===== config.mk =====
export PLATFORM = ihp-sg13g2
export DESIGN_NAME = ls_mem_port
export DESIGN_NICKNAME = d
export VERILOG_FILES = /design/src/rtl/ls_mem_port.sv
export SDC_FILE = /design/constraint.sdc
export NUM_CORES = 2
export LEC_CHECK = 0
export BUFFER_PORTS_ARGS = -buffer_cell sg13g2_buf_2
export CAP_MARGIN = 25
export CORE_AREA = 20 20 570 847
export DETAILED_ROUTE_END_ITERATION = 10
export DIE_AREA = 0 0 590 867
export GPL_TIMING_DRIVEN = 0
export PLACE_DENSITY_LB_ADDON = 0.08
export SLEW_MARGIN = 15
export SYNTH_ARGS = -nofsm -noshare
export SYNTH_HDL_FRONTEND = slang
export SYNTH_SLANG_ARGS = --single-unit

===== constraint.sdc =====
create_clock -name clk -period 4.7 [get_ports clk]
set_input_delay 0.235 -clock clk [delete_from_list [all_inputs] [get_ports clk]]
set_output_delay 0.235 -clock clk [all_outputs]
set_load 0.01 [all_outputs]

===== src/rtl/ls_mem_port.sv =====
// ls_mem_port: PE load/store responder with stride-2 vector bursts on a host-shared bank
// Ports: req_addr/req_we/req_vec/req_wdata in, req_ready out; rsp_data/vec_counter/busy out;
// host_en/host_we/host_addr/host_wdata in, host_rdata out; err out only with LS_MEM_RANGE_CHECK_EN
module ls_mem_port #(
  parameter int DATA_WIDTH = 8,
  parameter int VEC_WIDTH = 8,
  parameter int DEPTH = 256,
  localparam int VEC_WIDTH_BITS = $clog2(VEC_WIDTH),
  localparam int ADDR_BITS = $clog2(DEPTH)
) (
  input  logic                      clk,
  input  logic                      rst_n,
  input  logic [DATA_WIDTH:0]       req_addr,
  input  logic                      req_we,
  input  logic                      req_vec,
  input  logic [DATA_WIDTH-1:0]     req_wdata,
  output logic                      req_ready,
  output logic [DATA_WIDTH:0]       rsp_data,
  output logic [VEC_WIDTH_BITS-1:0] vec_counter,
  output logic                      busy,
  input  logic                      host_en,
  input  logic                      host_we,
  input  logic [ADDR_BITS-1:0]      host_addr,
  input  logic [DATA_WIDTH-1:0]     host_wdata,
  output logic [DATA_WIDTH-1:0]     host_rdata
`ifdef LS_MEM_RANGE_CHECK_EN
  ,
  output logic                      err
`endif
);
`ifdef LS_MEM_RANGE_CHECK_EN
  // keep full address plus carry so out-of-range elements are detected instead of wrapped
  localparam int EW = DATA_WIDTH + 1;
  logic err_q, err_d;
  assign err = err_q;
`else
  localparam int EW = ADDR_BITS;
`endif
  typedef enum logic {IDLE, BURST} state_t;
  state_t state_q, state_d;
  logic [VEC_WIDTH_BITS-1:0] cnt_q, cnt_d;
  logic [EW-1:0] base_q, base_d, ea;
  logic we_q, we_d;
  logic [DATA_WIDTH:0] rsp_q, rsp_d;
  logic [DATA_WIDTH-1:0] hrd_q, hrd_d;
  logic [DATA_WIDTH-1:0] mem [DEPTH];
  logic accept, pe_go, acc_we, oob, mem_we;
  logic [ADDR_BITS-1:0] mem_a;
  logic [DATA_WIDTH-1:0] mem_wd, rd;
  assign busy = state_q == BURST;
  assign req_ready = ~busy & ~host_en;
  assign accept = req_addr[DATA_WIDTH] & req_ready;
  assign vec_counter = cnt_q;
  assign rsp_data = rsp_q;
  assign host_rdata = hrd_q;
  always_ff @(posedge clk or negedge rst_n) begin
    if (!rst_n) begin
      state_q <= IDLE;
      cnt_q <= '0;
      base_q <= '0;
      we_q <= 1'b0;
      rsp_q <= '0;
      hrd_q <= '0;
`ifdef LS_MEM_RANGE_CHECK_EN
      err_q <= 1'b0;
`endif
    end else begin
      state_q <= state_d;
      cnt_q <= cnt_d;
      base_q <= base_d;
      we_q <= we_d;
      rsp_q <= rsp_d;
      hrd_q <= hrd_d;
`ifdef LS_MEM_RANGE_CHECK_EN
      err_q <= err_d;
`endif
    end
  end
  // a host cycle stalls the burst: counter and state hold
  always_comb begin
    state_d = state_q;
    cnt_d = cnt_q;
    if (busy && !host_en) begin
      state_d = cnt_q == VEC_WIDTH_BITS'(VEC_WIDTH - 1) ? IDLE : BURST;
      cnt_d = state_d == IDLE ? '0 : cnt_q + 1'b1;
    end else if (accept && req_vec) begin
      state_d = BURST;
      cnt_d = VEC_WIDTH_BITS'(1);
    end
  end
  // cnt_q is zero in IDLE, so one adder covers element 0 and the burst elements
  always_comb begin
    pe_go = ~host_en & (busy | accept);
    acc_we = busy ? we_q : req_we;
    ea = (busy ? base_q : EW'(req_addr[DATA_WIDTH-1:0])) + EW'({cnt_q, 1'b0});
`ifdef LS_MEM_RANGE_CHECK_EN
    oob = ea >= EW'(DEPTH);
    err_d = err_q | (pe_go & oob);
`else
    oob = 1'b0;
`endif
    mem_we = host_en ? host_we : pe_go & acc_we & ~oob;
    mem_a = host_en ? host_addr : ea[ADDR_BITS-1:0];
    mem_wd = host_en ? host_wdata : req_wdata;
    rd = mem[mem_a];
    rsp_d = pe_go & ~acc_we ? {1'b1, rd & {DATA_WIDTH{~oob}}} : '0;
    hrd_d = host_en & ~host_we ? rd : hrd_q;
    base_d = accept ? EW'(req_addr[DATA_WIDTH-1:0]) : base_q;
    we_d = accept ? req_we : we_q;
  end
  always_ff @(posedge clk) begin
    if (mem_we) mem[mem_a] <= mem_wd;
  end
endmodule


==> reports/qor.csv <==
metric,value,unit
period utilization,98.3,%
Setup Crit Path Kind,reg -> reg,
area of the core,453000,um^2
CTS buffer count,333,
overall power,73.6,mW
vias in the first global route,75566,
post-DR vias/cell,6.98,
Final Cell Area,220000,um^2
Hold Path End,host_rdata[4]$_DFFE_PN0P_,
Longest Clk Path Bufs,4,
area of the multi-input gates,63900,um^2
Metal4 Usage GRT,5.63,%
first-pass GRT wire length,886000,um
Synth top area share,56.4,%
Rows,218,
gr usage total,17.1,%
hpwl dp,576000,um
Metal3 global-route usage,24.0,%
CTS H-tree depth,6,
CP max stage delay,0.47,ns
CTS tree,done,
"Cell Chain, Critical Path",buf_16 > mux2_1 > xor2_1 > xnor2_1 > o21ai_1 > buf_4 > buf_4 > buf_1 > buf_4 > buf_1 > buf_2 > buf_2 > mux2_1 > nand3_1 > nand4_1 > nor3_2 > buf_8 > a21oi_1,
area growth from synthesis to layout,21.8,%
Synth Area per Inst,21.0,um^2
DIE AREA,512000,um^2
Metal2 Use GR,40.4,%
"most common cell after layout, fill and taps aside",nand2_1,
cell mode on critical path,buf_4,
most frequent cells in the layout,"2307 x nand2_1, 2078 x dfrbpq_1, 2058 x o21ai_1, 2048 x tiehi, 883 x buf_1",
largest net degree at the start of global routing,9,
initial DRC count,9513,
initial antenna violation count,46,
CP bufs+invs,9,
synth top area cells,"dfrbpq_1 56%, mux4_1 12%, o21ai_1 10%",
Synth Warn #,1,
# setup viols final,0,
Synth area leader,dfrbpq_1,
Hold Path Depth,6,
Well Taps,0,
element type at the critical path start,flip-flop,
"critical path fanouts, max",8,
sequential fraction of the synthesis area,56.4,%
post-route ant nets,0,
reg2reg setup slack,0.08,ns
clock transition at the registers of the reported paths,0.02,ns
actual slew at the worst max-slew pin,0.959,ns
non-filler instance count after layout,11843,
Crit. End Element,flip-flop,
CP max-delay cell,buf_1,
pwr/cell area,335,nW/um^2
Reg2Reg Depth,18,
CTS Sinks,2078,
root buffer cell,buf_16,
count of nets after finishing,11840,
CP top delay family,buffers and inverters,
IO Pins,61,
failing checks,fanout limit,
hold crit path type,in -> reg,
later-pin clock latency in the skew report,0.45,ns
Die Ht,867,um
Via Count,82715,
register area,102000,um^2
layout cell share with drive strength beyond 1,11.9,%
Routability Congestion,0.528,
Final Hold Viols,0,
Port Buf Inserts,53,
pins over their fanout limit,2,
Synth Cell Area,181000,um^2
Mapped Cells,8585,
FF-to-FF Start,busy$_DFFE_PN0P_,
busiest metal layer after global routing,Metal2,
routed len/inst,59.1,um
Critical R2R Capture,host_rdata[5]$_DFFE_PN0P_,
fmax,216,MHz
Max Cap Viol,0,
Peak VDD IR,18.7,mV
Yosys reg bits,2078,
DRC,0,
CP required,5.03,ns
max-slew violation count,0,
"Top FF cell, synth",dfrbpq_1,
final WL,700000,um
Leakage,16000,nW
clock skew after layout,0.0175,ns
outcome,"finished, violations left",
gr ovfl total,0,
Slew HR,61.8,%
placed cell count,11464,
initial core utilization,39.9,%
Final Hold Slack,0.230,ns
"Data arrival, critical path",4.95,ns
fillers,25350,
minimum clock period,4.62,ns
DP Area,203000,um^2
drt pass-1 iters,5,
Die W,590,um
RSZ-0062 raised after global routing,no,
Worst Hold Launch,host_en,
post-synth cell types,40,
[power breakdown]
part	switching [mW]	internal, mW
registers	1.97	32.2
clock network	5.97	11.2
logic	12.9	9.36
total	20.9	52.7
[routing by layer]
metal   share of wire, %  wire length [um]  vias up
Metal1                 -                 -    36625
Metal4                14             96900      312
Metal5              0.83              5810        -
Metal3                39            271000     4941
Metal2                47            326000    40837
[cell families (layout without fill, tap and decap cells)]
family	count (synthesis)	after routing	share of synthesized area, %
AOI/OAI and AO/OA	2195	2195	11.2
xor gates and xnor gates	4	4	0.0322
buffers and inverters	1061	2257	8.19
DFF	2078	2078	56.4
muxes	718	718	13.7
other	1	2063	0.00402
and+or+nand+nor	2528	2528	10.5
[how the worst max path moves through the flow]
stage | from | endpoint | slack (ns) | cells after the start
after floorplan | busy$_DFFE_PN0P_ | host_rdata[7]$_DFFE_PN0P_ | 2.55 | 13
after global placement | busy$_DFFE_PN0P_ | host_rdata[6]$_DFFE_PN0P_ | 0.28 | 14
after detailed placement | busy$_DFFE_PN0P_ | host_rdata[7]$_DFFE_PN0P_ | -1.22 | 18
after CTS | busy$_DFFE_PN0P_ | host_rdata[1]$_DFFE_PN0P_ | 0.007 | 20
after global routing | busy$_DFFE_PN0P_ | host_rdata[4]$_DFFE_PN0P_ | 0.009 | 17
final | busy$_DFFE_PN0P_ | host_rdata[5]$_DFFE_PN0P_ | 0.08 | 18
[Yosys cell counts, types with 23 or more instances]
cell / number
nand2_1: 2307
dfrbpq_1: 2078
o21ai_1: 2058
mux4_1: 585
buf_4: 485
buf_1: 259
buf_8: 183
mux2_1: 127
buf_2: 117
a22oi_1: 76
nand3_1: 55
and2_1: 40
a21oi_1: 33
nand2_2: 24
nand2b_1: 23
[flip-flops by register name, summed over array words and instances (netlist names)]
signal / count
base_q: 8
busy: 1
host_rdata: 8
mem: 2048
rsp_data: 9
vec_counter: 3
we_q: 1
[timing repair]
item                                    CTS  global route
endpoints found under the setup margin   49            11
hold buffers                             14             0
hold endpoints to repair                 16             0
resized for setup                        34             8
pin swaps                                 6             3
setup buffers                             3             1
[per-stage QoR]
step | setup TNS [ns] | util [%] | worst slack, ns
after floorplan | 0 | - | 2.55
after global placement | 0 | 43.2 | 0.282
after detailed placement | -13.93 | 44.9 | -1.22
after CTS | 0 | 48.5 | 0.00673
after global routing | 0 | 48.6 | 0.00939
final | 0 | 48.6 | 0.0800
[area by class of cell]
cell class	instances	area share (%)
multi-input cells	5445	29.1
clock buffers	361	7.45
diodes	15	0.0371
flip-flops and latches	2078	46.3
inverters	7	0.0181
repair buffers	834	3.68
plain buffers	1054	6.71
tie cells	2048	6.76
clock inverters	1	0.00330
[worst register-to-register path: stages (launching register included)]
cell and delay [ns]:
dfrbpq_1 0.22, buf_16 0.10, mux2_1 0.18, xor2_1 0.11
xnor2_1 0.13, o21ai_1 0.32, buf_4 0.23, buf_4 0.14
buf_1 0.42, buf_4 0.33, buf_1 0.47, buf_2 0.37
buf_2 0.36, mux2_1 0.33, nand3_1 0.20, nand4_1 0.27
nor3_2 0.16, buf_8 0.12, a21oi_1 0.05
Power figures use the tool's default switching activity.
